==> src/rtl/ad396x_pkg.sv <==
// Shared types for the AD936x front-end emulator.
package ad396x_pkg;

  localparam int AD396X_DATA_WIDTH = 12;

  typedef struct packed {
    logic [AD396X_DATA_WIDTH-1:0] i;
    logic [AD396X_DATA_WIDTH-1:0] q;
  } iq_sample_t;

  typedef enum logic {
    SLOT_I = 1'b0,
    SLOT_Q = 1'b1
  } slot_e;

endpackage

==> src/rtl/ad396x_clk_divider.sv <==
// Port clock generator: divides clk by 2*CLK_DIV, gates only ahead of an I slot,
// and emits single-cycle strobes for the coming rising/falling data_clk edges.
module ad396x_clk_divider #(
  parameter int CLK_DIV = 4
) (
  input  logic clk,
  input  logic rst_n,
  input  logic en_i,
  input  logic keep_running_i,
  output logic data_clk_o,
  output logic rise_next_o,
  output logic rise_o,
  output logic fall_o
);

  localparam int DW = $clog2(CLK_DIV);
  localparam logic [DW-1:0] DIV_MAX = DW'(CLK_DIV - 1);

  if (CLK_DIV < 4) begin : g_bad_clk_div
    $error("ad396x_clk_divider: CLK_DIV must be at least 4");
  end

  logic [DW-1:0] div_q, div_d;
  logic          clk_q, clk_d;
  logic          rise_q;
  logic          run_s;
  logic          wrap_s;

  // Divider advance and data_clk toggle; the low phase is gated only when no pair is in flight.
  always_comb begin
    run_s  = clk_q | en_i | keep_running_i;
    wrap_s = run_s && (div_q == DIV_MAX);
    div_d  = '0;
    clk_d  = clk_q;
    if (wrap_s) begin
      div_d = '0;
      clk_d = ~clk_q;
    end else if (run_s) begin
      div_d = div_q + DW'(1);
    end else begin
      div_d = '0;
    end
  end

  // State register for divider, port clock and delayed rise strobe.
  always_ff @(posedge clk or negedge rst_n) begin
    if (!rst_n) begin
      div_q  <= '0;
      clk_q  <= 1'b0;
      rise_q <= 1'b0;
    end else begin
      div_q  <= div_d;
      clk_q  <= clk_d;
      rise_q <= wrap_s & ~clk_q;
    end
  end

  assign data_clk_o  = clk_q;
  assign rise_next_o = wrap_s & ~clk_q;
  assign rise_o      = rise_q;
  assign fall_o      = wrap_s & clk_q;

endmodule

==> src/rtl/ad396x_frontend_emulator.sv <==
// AD936x-side emulator of the 1R1T CMOS data port: sends source I/Q as rx slots
// and reassembles tx I/Q pairs from the BBP into a sink stream.
module ad396x_frontend_emulator
  import ad396x_pkg::*;
#(
  parameter int DATA_WIDTH = AD396X_DATA_WIDTH,
  parameter int CLK_DIV    = 4,
  parameter int CNT_WIDTH  = 16
) (
  input  logic                  clk,
  input  logic                  rst_n,
  input  logic                  en,
  input  logic [DATA_WIDTH-1:0] src_i,
  input  logic [DATA_WIDTH-1:0] src_q,
  input  logic                  src_valid,
  output logic                  src_ready,
  output logic [DATA_WIDTH-1:0] sink_i,
  output logic [DATA_WIDTH-1:0] sink_q,
  output logic                  sink_valid,
  output logic                  ad396x_data_clk,
  output logic                  ad396x_rx_frame,
  output logic [DATA_WIDTH-1:0] ad396x_rx_data,
  input  logic                  ad396x_tx_frame,
  input  logic [DATA_WIDTH-1:0] ad396x_tx_data,
  output logic [CNT_WIDTH-1:0]  rx_underruns,
  output logic [CNT_WIDTH-1:0]  tx_frame_errors
);

  if (DATA_WIDTH != AD396X_DATA_WIDTH) begin : g_bad_width
    $error("ad396x_frontend_emulator: DATA_WIDTH must match AD396X_DATA_WIDTH");
  end

  function automatic logic [CNT_WIDTH-1:0] sat_inc(input logic [CNT_WIDTH-1:0] v);
    return (&v) ? v : v + CNT_WIDTH'(1);
  endfunction

  logic rise_next_s, rise_s, fall_s;

  slot_e                 slot_q, slot_d;
  logic [DATA_WIDTH-1:0] q_hold_q, q_hold_d;
  logic                  hold_valid_q, hold_valid_d;
  logic                  rx_frame_q, rx_frame_d;
  logic [DATA_WIDTH-1:0] rx_data_q, rx_data_d;
  logic [CNT_WIDTH-1:0]  under_q, under_d;
  logic                  pend_q, pend_d;
  logic [DATA_WIDTH-1:0] pend_i_q, pend_i_d;
  iq_sample_t            sink_pair_q, sink_pair_d;
  logic                  sink_valid_q, sink_valid_d;
  logic [CNT_WIDTH-1:0]  err_q, err_d;

  ad396x_clk_divider #(.CLK_DIV(CLK_DIV)) u_clk_divider (
    .clk            (clk),
    .rst_n          (rst_n),
    .en_i           (en),
    .keep_running_i (slot_q == SLOT_Q),
    .data_clk_o     (ad396x_data_clk),
    .rise_next_o    (rise_next_s),
    .rise_o         (rise_s),
    .fall_o         (fall_s)
  );

  assign src_ready = rise_next_s && (slot_q == SLOT_I);

  // Rx slot sequencing, underrun accounting and tx pair reassembly.
  always_comb begin
    slot_d       = slot_q;
    q_hold_d     = q_hold_q;
    hold_valid_d = hold_valid_q;
    rx_frame_d   = rx_frame_q;
    rx_data_d    = rx_data_q;
    under_d      = under_q;
    pend_d       = pend_q;
    pend_i_d     = pend_i_q;
    sink_pair_d  = sink_pair_q;
    sink_valid_d = 1'b0;
    err_d        = err_q;

    if (rise_next_s && (slot_q == SLOT_I)) begin
      slot_d       = SLOT_Q;
      rx_frame_d   = 1'b1;
      hold_valid_d = src_valid;
      rx_data_d    = src_valid ? src_i : '0;
      q_hold_d     = src_valid ? src_q : '0;
    end else if (rise_next_s) begin
      slot_d     = SLOT_I;
      rx_frame_d = 1'b0;
      rx_data_d  = q_hold_q;
    end else begin
      slot_d = slot_q;
    end

    // rise_s lands one cycle after the I slot went out, so rx_frame_q marks it.
    if (rise_s && rx_frame_q && !hold_valid_q) begin
      under_d = sat_inc(under_q);
    end else begin
      under_d = under_q;
    end

    if (fall_s && ad396x_tx_frame) begin
      pend_d   = 1'b1;
      pend_i_d = ad396x_tx_data;
      err_d    = pend_q ? sat_inc(err_q) : err_q;
    end else if (fall_s && pend_q) begin
      pend_d        = 1'b0;
      sink_pair_d.i = pend_i_q;
      sink_pair_d.q = ad396x_tx_data;
      sink_valid_d  = 1'b1;
    end else begin
      pend_d = pend_q;
    end
  end

  // State registers for the rx and tx paths.
  always_ff @(posedge clk or negedge rst_n) begin
    if (!rst_n) begin
      slot_q       <= SLOT_I;
      q_hold_q     <= '0;
      hold_valid_q <= 1'b0;
      rx_frame_q   <= 1'b0;
      rx_data_q    <= '0;
      under_q      <= '0;
      pend_q       <= 1'b0;
      pend_i_q     <= '0;
      sink_pair_q  <= '0;
      sink_valid_q <= 1'b0;
      err_q        <= '0;
    end else begin
      slot_q       <= slot_d;
      q_hold_q     <= q_hold_d;
      hold_valid_q <= hold_valid_d;
      rx_frame_q   <= rx_frame_d;
      rx_data_q    <= rx_data_d;
      under_q      <= under_d;
      pend_q       <= pend_d;
      pend_i_q     <= pend_i_d;
      sink_pair_q  <= sink_pair_d;
      sink_valid_q <= sink_valid_d;
      err_q        <= err_d;
    end
  end

  assign ad396x_rx_frame = rx_frame_q;
  assign ad396x_rx_data  = rx_data_q;
  assign sink_i          = sink_pair_q.i;
  assign sink_q          = sink_pair_q.q;
  assign sink_valid      = sink_valid_q;
  assign rx_underruns    = under_q;
  assign tx_frame_errors = err_q;

endmodule

==> config.mk <==
export PLATFORM = ihp-sg13g2
export DESIGN_NAME = ad396x_frontend_emulator
export DESIGN_NICKNAME = d
export VERILOG_FILES = /design/src/rtl/ad396x_pkg.sv /design/src/rtl/ad396x_clk_divider.sv /design/src/rtl/ad396x_frontend_emulator.sv
export SDC_FILE = /design/constraint.sdc
export NUM_CORES = 1
export LEC_CHECK = 0
export CAP_MARGIN = 0
export CORE_MARGIN = 25
export CORE_UTILIZATION = 45
export DETAILED_ROUTE_END_ITERATION = 6
export DONT_BUFFER_PORTS = 1
export GPL_TIMING_DRIVEN = 0
export SLEW_MARGIN = 20
export SYNTH_ARGS = -nofsm -noshare
export SYNTH_HDL_FRONTEND = slang
export SYNTH_SLANG_ARGS = --single-unit
==> constraint.sdc <==
create_clock -name clk -period 1.4 [get_ports clk]
set_input_delay 0.28 -clock clk [delete_from_list [all_inputs] [get_ports clk]]
set_output_delay 0.28 -clock clk [all_outputs]
set_load 0.01 [all_outputs]
==> impl_metrics.csv, run 1 <==
group,metric,value,unit
yosys,synth_compound_area_share,7.241,%
global_route,antenna_found_initial,0,
final_layout,regArea,0.004906,mm^2
final_layout,n_antenna_cell,0,
worst_setup_path,worstSetupPathType,"reg -> out",
timing,fin_crit_sh,95.74,%
route,drt-wirelength-per-cell,35.19,um
timing,final.setup.tns,0,ps
power_and_ir_drop,leakage,566.8,nW
timing,fin_worst_skew,3.869,ps
yosys,netlist-cell-type-count,30,
final_layout,post-route-cell-area,0.008578,mm^2
timing,max_slew_margin,88.29,%
timing,grt_setup_unrepaired,"yes",
die,die-height,181.1,um
yosys,synth.area.mux_share,10.32,%
timing,tightest_slew,293.6,ps
power_and_ir_drop,p_per_area,962.8,mW/mm^2
die,tapCellCount,0,
place,placedInstanceArea,0.007838,mm^2
timing,period_minus_slack,1340,ps
yosys,avgSynthCellArea,21.61,um^2
yosys,syn_nets,399,
yosys,synth_comb_area_leader,"simple AND/OR/NAND/NOR gates",
yosys,synth.cell_area,0.007737,mm^2
timing,drv_fanout,1,
yosys,ys_ff_latch,100,
worst_setup_path,r2r-start,"u_clk_divider.data_clk_o",
run_status,status,"finished, violations left",
global_route,grt_start_max_net_pins,101,
place,dp_cells,372,
timing,maxClockFrequency,746.1,MHz
route,routed-wl-metal4,70,um
die,core-area,0.01678,mm^2
final_layout,layout_common_cells,"dfrbpq_1, mux2_1, buf_1, inv_1, nor2_1",
final_layout,multiInputGateArea,0.002642,mm^2
yosys,ys_warn_count,1,
die,ios,113,
yosys,ys_seq_area_share,63.32,%
power_and_ir_drop,ir_drop,0.006023,V
die,die_area,0.03280,mm^2
place,dp.final_hpwl,10810,um
yosys,synth_xor_xnor_area_share,2.627,%
worst_setup_path,r2r_setup_slack,60,ps
route,routed_wl,14810,um
final_layout,post-route-util,51.12,%
final_layout,instances_no_fill,421,
die,start_util,46.11,%
job,maxCapViolCount,0,
worst_setup_path,cpPeakStageDelay,240,ps
place,port_buffers,0,
yosys,syn_inst,358,
place,place_congestion,0.5201,
global_route,grt_pass1_vias,2947,
clock_network,htree_num_levels,4,
timing,hold_viol,0,
min_path,hp-class,"in -> async",
die,dieWidth,181.1,um
timing,setup_viol,0,
final_layout,fill_cells,889,
final_layout,final_common_cell,"dfrbpq_1",
worst_setup_path,crit_slowest_cell,"dfrbpq_2",
run_status,violations,"fanout limit",
global_route,grt_usage,6.125,%
worst_setup_path,startpoint_type,"flip-flop",
worst_setup_path,path_buf_inv,2,
route,drc,0,
route,wl_metal2,8045,um
worst_setup_path,path_max_fanout,7,
worst_setup_path,cp_top_family,"simple AND/OR/NAND/NOR gates",
clock_network,numCtsBuffers,17,
route,drtPass1Iterations,4,
worst_setup_path,worstPathRequired,1120,ps
clock_network,clk_pin_slew,40,ps
worst_setup_path,timing.rr.end,"hold_valid_q",
route,routed-via-count,2814,
clock_network,clk_latency,340,ps
worst_setup_path,crit_chain,"nand3b_1, nor3_2, buf_2, buf_8",
worst_setup_path,cp.arrival,1060,ps
worst_setup_path,cp-end-kind,"output pin",
timing,final_max_slew_viol_count,0,
clock_network,clk_path_buf_depth,2,
route,ant_nets,0,
die,rows,34,
clock_network,cts_tree,"done",
global_route,grt_pass1_wl,22460,um
final_layout,syn2layout_area_growth,10.88,%
yosys,synth-simple-area-share,13.63,%
clock_network,cts_sinks,100,
route,routed_via_density,6.684,
route,drt-initial-drc-count,96,
clock_network,cts_root_buffer,"buf_4",
global_route,grt_overflow,0,
final_layout,drive_above_1_share,10.45,%
route,metal3_length,6696,um
worst_setup_path,reg2reg_depth,11,
final_layout,nNetsFinal,452,
timing repair:
item                                    4_1_cts  5_1_grt
hold buffers                                  0        0
pin swaps                                     2        5
endpoints found under the setup margin       38       17
cloned                                        0        0
resized for setup                            15       12
setup buffers                                15        7
endpoints found under the hold margin         0        0
worst register-to-register path, stage delays in order (launching register included):
cell and delay (ps):
dfrbpq_2 240, nand3b_1 170, nor3_2 130, buf_1 90
buf_1 60, buf_2 70, buf_1 60, buf_1 60
buf_1 60, buf_1 60, buf_2 70, mux2_1 150
layout make-up:
cell class | count | area share (%)
Clock buffer | 17 | 4.569
Clock inverter | 12 | 0.7614
Multi-Input combinational cell | 224 | 30.80
Sequential cell | 100 | 57.19
Inverter | 20 | 1.269
Buffer | 14 | 1.671
Timing Repair Buffer | 34 | 3.744
cells in the mapped netlist (all sizes together):
cell type,n,share of area (%)
o21ai,17,2.0
and4,4,0.75
buf,14,1.5
nand3,20,2.3
dfrbpq,100,63
nor3,6,0.89
nand4,13,1.8
nor2,26,2.4
a22oi,12,1.7
nor4,5,0.99
xnor2,9,1.7
a21oi,22,2.6
and2,10,1.2
and3,4,0.66
or2,2,0.23
inv,20,1.4
nand2b,2,0.23
nand2,8,0.75
nand3b,2,0.33
xor2,5,0.94
a21o,6,0.99
nor2b,4,0.47
or3,2,0.35
mux2,44,10
or4,1,0.19
power breakdown:
group	internal, mW	total, mW	switching (mW)
Sequential	5.09	5.65	0.558
Clock	0.888	1.61	0.717
Combinational	0.586	1.00	0.417
Total	6.57	8.26	1.69
worst max-delay path by stage:
| stage | from | to | slack (ps) | cells after the start |
|---|---|---|---|---|
| floorplan | ad396x_tx_frame | tx_frame_errors[13] | 190 | 5 |
| global placement | u_clk_divider.data_clk_o | sink_q[9] | -60 | 4 |
| detailed placement | u_clk_divider.data_clk_o | sink_q[4] | -190 | 5 |
| CTS | tx_frame_errors[0] | tx_frame_errors[14] | 7 | 5 |
| global route | u_clk_divider.data_clk_o | hold_valid_q | -50 | 11 |
| finish | u_clk_divider.data_clk_o | src_ready | 60 | 4 |
per-layer routing:
| metal | part of all wire [%] | track usage, % | vias up |
|---|---|---|---|
| Metal2 | 54 | 15.06 | 1320 |
| Metal4 | 0.47 | 0 | 0 |
| Metal5 | 0 | 0 | - |
| Metal3 | 45 | 9.979 | 25 |
| Metal1 | - | - | 1469 |
kinds of logic (layout without fill, tap and decap cells):
family                    after synthesis  count (layout)
xor gates and xnor gates               14              14
muxes                                  44              44
buffers and inverters                  34              97
AOI/OAI and AO/OA                      57              57
and+or+nand+nor                       109             109
DFF                                   100             100
metrics by stage:
step	hold slack, ps	setup slack, ps	power (mW)
3_3_place_gp	287.6	-61.99	6.472
3_5_place_dp	289.9	-188.1	6.552
2_1_floorplan	277.1	189.9	6.167
6_report	45.71	59.68	8.260
4_1_cts	21.36	6.787	8.240
5_1_grt	18.79	-53.84	8.614
flip-flops by register name (all words and copies together) (netlist names):
name,count
ad396x_rx_data,12
ad396x_rx_frame,1
hold_valid_q,1
pend_i_q,12
pend_q,1
q_hold_q,12
rx_underruns,16
sink_i,12
sink_q,12
sink_valid,1
tx_frame_errors,16
u_clk_divider.data_clk_o,1
u_clk_divider.div_q,2
u_clk_divider.rise_o,1
Power figures use the tool's default switching activity.
==> run 2, diff against run 1 <==
--- a/config.mk
+++ b/config.mk
@@ -7,7 +7,7 @@
 export LEC_CHECK = 0
 export CAP_MARGIN = 0
 export CORE_MARGIN = 25
-export CORE_UTILIZATION = 45
+export CORE_UTILIZATION = 46
 export DETAILED_ROUTE_END_ITERATION = 6
 export DONT_BUFFER_PORTS = 1
 export GPL_TIMING_DRIVEN = 0
==> run 2 against run 1 <==
The run ends with fanout limit, setup timing unresolved; sequential share of layout area rose by 0.35 points; clock power barely moved; worst setup slack got worse by 74 ps; critical path type is now reg -> reg; largest power group unchanged; count of clock-buffer cells in the layout did not move; highest routed layer unchanged; first-iteration DRC count rose by 4.2%; final area fell by 0.68%; clock skew rose by 11 ps; flip-flop and latch count did not move; worst hold slack got worse by 2.2 ps.
==> impl_metrics.csv, run 2 (same netlist as run 1, synthesis figures left out) <==
group,metric,value,unit
timing,maxClockFrequency,707.1,MHz
timing,setup_viol,1,
die,die-height,179.7,um
worst_setup_path,r2r_setup_slack,-10,ps
timing,grt_setup_unrepaired,"yes",
route,drt-wirelength-per-cell,34.88,um
timing,fin_worst_skew,14.72,ps
global_route,grt_start_max_net_pins,101,
route,drtPass1Iterations,4,
worst_setup_path,path_max_fanout,8,
clock_network,cts_root_buffer,"buf_4",
final_layout,final_common_cell,"dfrbpq_1",
min_path,min_path_cells,2,
route,routed-via-count,2789,
route,routed_via_density,6.656,
final_layout,fill_cells,842,
clock_network,cts_tree,"done",
route,wl_metal2,7703,um
clock_network,htree_num_levels,4,
timing,fin_ws,-14.20,ps
place,port_buffers,0,
final_layout,layout_common_cells,"dfrbpq_1, mux2_1, buf_1, inv_1, nor2_1",
final_layout,multiInputGateArea,0.002635,mm^2
timing,drv_fanout,1,
route,routed_wl,14610,um
global_route,grt_pass1_vias,3054,
place,dp.final_hpwl,10760,um
min_path,worstHoldStart,"src_q[8]",
die,start_util,48.03,%
global_route,antenna_found_initial,0,
worst_setup_path,reg2reg_depth,15,
clock_network,clk_path_buf_depth,2,
global_route,grt_pass1_wl,21880,um
die,tapCellCount,0,
power_and_ir_drop,p_per_area,961.6,mW/mm^2
worst_setup_path,startpoint_type,"flip-flop",
final_layout,drive_above_1_share,9.069,%
die,dieWidth,179.7,um
final_layout,regArea,0.004903,mm^2
global_route,grt_usage,6.162,%
worst_setup_path,worstPathRequired,1600,ps
timing,max_slew_margin,87.19,%
min_path,hold_path_end,"q_hold_q[8]",
job,maxCapViolCount,0,
run_status,violations,"fanout limit, setup timing",
timing,fin_crit_sh,101.0,%
route,drt-initial-drc-count,100,
worst_setup_path,r2r-start,"ad396x_rx_frame",
place,place_congestion,0.5270,
power_and_ir_drop,ir_drop,0.006079,V
power_and_ir_drop,leakage,525.3,nW
worst_setup_path,cp-end-kind,"flip-flop",
clock_network,clk_pin_slew,40,ps
final_layout,n_antenna_cell,0,
timing,period_minus_slack,1414,ps
global_route,grt_overflow,0,
route,drc,0,
route,metal3_length,6825,um
final_layout,syn2layout_area_growth,10.13,%
die,core-area,0.01611,mm^2
clock_network,cts_sinks,100,
route,routed-wl-metal4,85,um
route,ant_nets,0,
worst_setup_path,worstSetupPathType,"reg -> reg",
power_and_ir_drop,total_power,8.193,mW
worst_setup_path,cp.arrival,1610,ps
min_path,hp-class,"in -> reg",
die,die_area,0.03229,mm^2
final_layout,nNetsFinal,450,
die,rows,33,
clock_network,clk_latency,340,ps
place,post-place-ws,-177.9,ps
clock_network,numCtsBuffers,17,
run_status,status,"finished, violations left",
timing,hold_viol,0,
timing,final_max_slew_viol_count,0,
worst_setup_path,timing.rr.end,"q_hold_q[11]",
die,ios,113,
timing,tightest_slew,321.2,ps
run 2: worst max-delay path by stage:
stage | startpoint | end | slack (ps) | cells after the start
after detailed placement | u_clk_divider.data_clk_o | sink_q[7] | -180 | 5
final | ad396x_rx_frame | q_hold_q[11] | -10 | 15
after CTS | u_clk_divider.data_clk_o | ad396x_rx_data[6] | 1 | 7
after global placement | u_clk_divider.data_clk_o | sink_q[1] | -20 | 4
after global routing | u_clk_divider.data_clk_o | q_hold_q[11] | -130 | 13
after floorplan | ad396x_tx_frame | tx_frame_errors[13] | 190 | 5
run 2: power breakdown:
part           total (mW)  internal (mW)  switching, mW
Combinational       0.956          0.556          0.400
Sequential           5.64           5.09          0.549
Clock                1.60          0.888          0.712
Total                8.19           6.53           1.66
run 2: timing repair:
action	CTS	global route
setup endpoints to repair	38	34
gates resized for setup	9	10
hold buffers	0	0
pin swaps	2	4
setup buffers	14	6
run 2: routing by layer:
metal / track usage [%] / vias to the layer above / part of all wire [%]
Metal5: 0 / - / 0
Metal4: 0 / 0 / 0.58
Metal3: 10.42 / 18 / 47
Metal2: 14.67 / 1308 / 53
Metal1: - / 1463 / -
run 2: critical path, stage by stage (launching register included):
cell,delay (ps)
dfrbpq_2,220
buf_8,80
buf_8,70
nor2_2,50
nor3_2,110
buf_1,90
buf_1,80
buf_1,70
buf_1,70
buf_1,60
buf_1,60
buf_1,60
buf_1,70
buf_2,80
nand3_1,70
o21ai_1,50
run 2: cell type report:
class,instances,area share (%)
buffer,13,1.597
clock buffer,17,4.600
clock inverter,12,0.7666
inverter,20,1.278
multi-input combinational,224,30.92
sequential,100,57.54
timing repair buffer,33,3.301
run 2: metrics by stage:
step | setup TNS (ps) | hold slack (ps) | util [%] | area [um^2] | std cells
CTS | 0 | 30.43 | 52.44 | 8446 | 415
global route | -169.1 | 11.62 | 52.90 | 8520 | 419
detailed placement | -4037 | 290.6 | 48.67 | 7838 | 372
floorplan | 0 | 277.1 | - | 7737 | 358
finish | -14.20 | 43.53 | 52.90 | 8520 | 419
global placement | -213.6 | 288.8 | 48.03 | 7737 | 358
==> run 3, diff against run 2 <==
==> constraint.sdc (replaced) <==
create_clock -name clk -period 1.4 [get_ports clk]
set_input_delay 0.14 -clock clk [delete_from_list [all_inputs] [get_ports clk]]
set_output_delay 0.14 -clock clk [all_outputs]
set_load 0.01 [all_outputs]
==> run 3 against run 2 <==
The flow finishes with violations (hold timing, fanout limit); first-iteration DRC count grew 70%; via count is 5.4% higher; final area grew 7.5%; power grew 0.39%; largest cell class unchanged.
==> impl_metrics.csv, run 3 (same netlist as run 1, synthesis figures left out) <==
group,metric,value,unit
timing,drv_fanout,2,
worst_setup_path,startpoint_type,"flip-flop",
timing,final_max_slew_viol_count,0,
worst_setup_path,cp.arrival,1160,ps
route,routed_wl,15160,um
min_path,hp-class,"in -> async",
global_route,grt_usage,6.289,%
timing,fin_ws,100.1,ps
route,drt-wirelength-per-cell,33.17,um
final_layout,post-route-cell-area,0.009163,mm^2
global_route,antenna_found_initial,0,
timing,maxClockFrequency,769.3,MHz
clock_network,cts_sinks,100,
power_and_ir_drop,p_per_area,897.6,mW/mm^2
die,die-height,179.7,um
place,dp_cells,372,
final_layout,n_antenna_cell,0,
job,maxCapViolCount,0,
die,rows,33,
worst_setup_path,cp-end-kind,"output pin",
clock_network,clk_latency,340,ps
worst_setup_path,worstPathRequired,1260,ps
global_route,grt_pass1_vias,3196,
timing,fin_crit_sh,92.85,%
route,drt-initial-drc-count,170,
route,routed_via_density,6.435,
final_layout,fill_cells,791,
clock_network,cts_root_buffer,"buf_4",
timing,whs,-75.57,ps
clock_network,htree_num_levels,4,
final_layout,layout_common_cells,"dfrbpq_1, dlygate4sd3_1, mux2_1, inv_1, buf_1",
die,ios,113,
timing,max_slew_margin,87.33,%
power_and_ir_drop,leakage,501.4,nW
global_route,grt_overflow,0,
place,port_buffers,0,
place,placedInstanceArea,0.007838,mm^2
clock_network,clk_path_buf_depth,2,
route,routed-via-count,2941,
place,post-place-ws,-177.9,ps
timing,setup_viol,0,
worst_setup_path,path_max_fanout,8,
global_route,grt_start_max_net_pins,101,
timing,tightest_slew,317.6,ps
route,drc,0,
power_and_ir_drop,ir_drop,0.004316,V
worst_setup_path,worstSetupPathType,"reg -> out",
timing,period_minus_slack,1300,ps
timing,final.setup.tns,0,ps
timing,hold_viol,75,
final_layout,drive_above_1_share,8.096,%
final_layout,post-route-util,56.89,%
die,tapCellCount,0,
final_layout,nNetsFinal,488,
clock_network,clk_pin_slew,40,ps
run_status,status,"finished, violations left",
route,ant_nets,0,
place,dp.final_hpwl,10760,um
final_layout,syn2layout_area_growth,18.43,%
timing,grt_setup_unrepaired,"no",
final_layout,final_common_cell,"dfrbpq_1",
run_status,violations,"hold timing, fanout limit",
global_route,grt_pass1_wl,22590,um
timing,fin_worst_skew,13.81,ps
clock_network,cts_tree,"done",
place,place_congestion,0.5270,
die,core-area,0.01611,mm^2
die,dieWidth,179.7,um
power_and_ir_drop,total_power,8.225,mW
clock_network,numCtsBuffers,17,
die,start_util,48.03,%
route,drtPass1Iterations,4,
die,die_area,0.03229,mm^2
final_layout,instances_no_fill,457,
==> run 3: path summary, 6_finish.rpt <==
path | start | endpoint | slack (ps) | cells past startpoint
max | ad396x_rx_frame | src_ready | 100 | 6
min | rst_n | ad396x_rx_data[0] | -80 | 0
max reg2reg | tx_frame_errors[0] | tx_frame_errors[14] | 120 | 6
min reg2reg | q_hold_q[2] | q_hold_q[2] | 310 | 2
max in group asynchronous | rst_n | q_hold_q[2] | 870 | 1
min in group clk | src_valid | q_hold_q[2] | 0 | 3
==> run 3: area by class of cell <==
type	count	area, um^2	area share, %
Buffer	14	114.3	1.248
Clock buffer	17	391.9	4.277
Clock inverter	12	65.32	0.7129
Inverter	20	108.9	1.188
Multi-Input combinational cell	224	2631	28.71
Sequential cell	100	4903	53.50
Timing Repair Buffer	70	948.9	10.36
==> run 3: repair_timing <==
| item | 4_1_cts | 5_1_grt |
|---|---|---|
| endpoints found under the setup margin | 38 | 14 |
| setup buffers | 2 | 9 |
| gates cloned | 0 | 0 |
| gates resized for setup | 10 | 3 |
| hold buffers | 40 | 6 |
| endpoints found under the hold margin | 135 | 9 |
| pin swaps | 2 | 3 |
==> run 3: layer usage <==
metal | wire [um] | GRT usage (%)
Metal2 | 7920 | 15.28
Metal3 | 7003 | 10.40
Metal4 | 233 | 0
Metal5 | 0 | 0
==> run 3: critical path, cell delays in order, from the launching register on <==
cell,delay (ps)
dfrbpq_2,210
buf_2,90
buf_4,110
nor2_1,70
nor3_2,150
buf_8,120
buf_2,90
==> run 3: report_power, final <==
| part | switching [mW] | internal (mW) |
|---|---|---|
| sequential | 0.551 | 5.09 |
| combinational | 0.419 | 0.573 |
| clock | 0.707 | 0.888 |
| total | 1.68 | 6.55 |
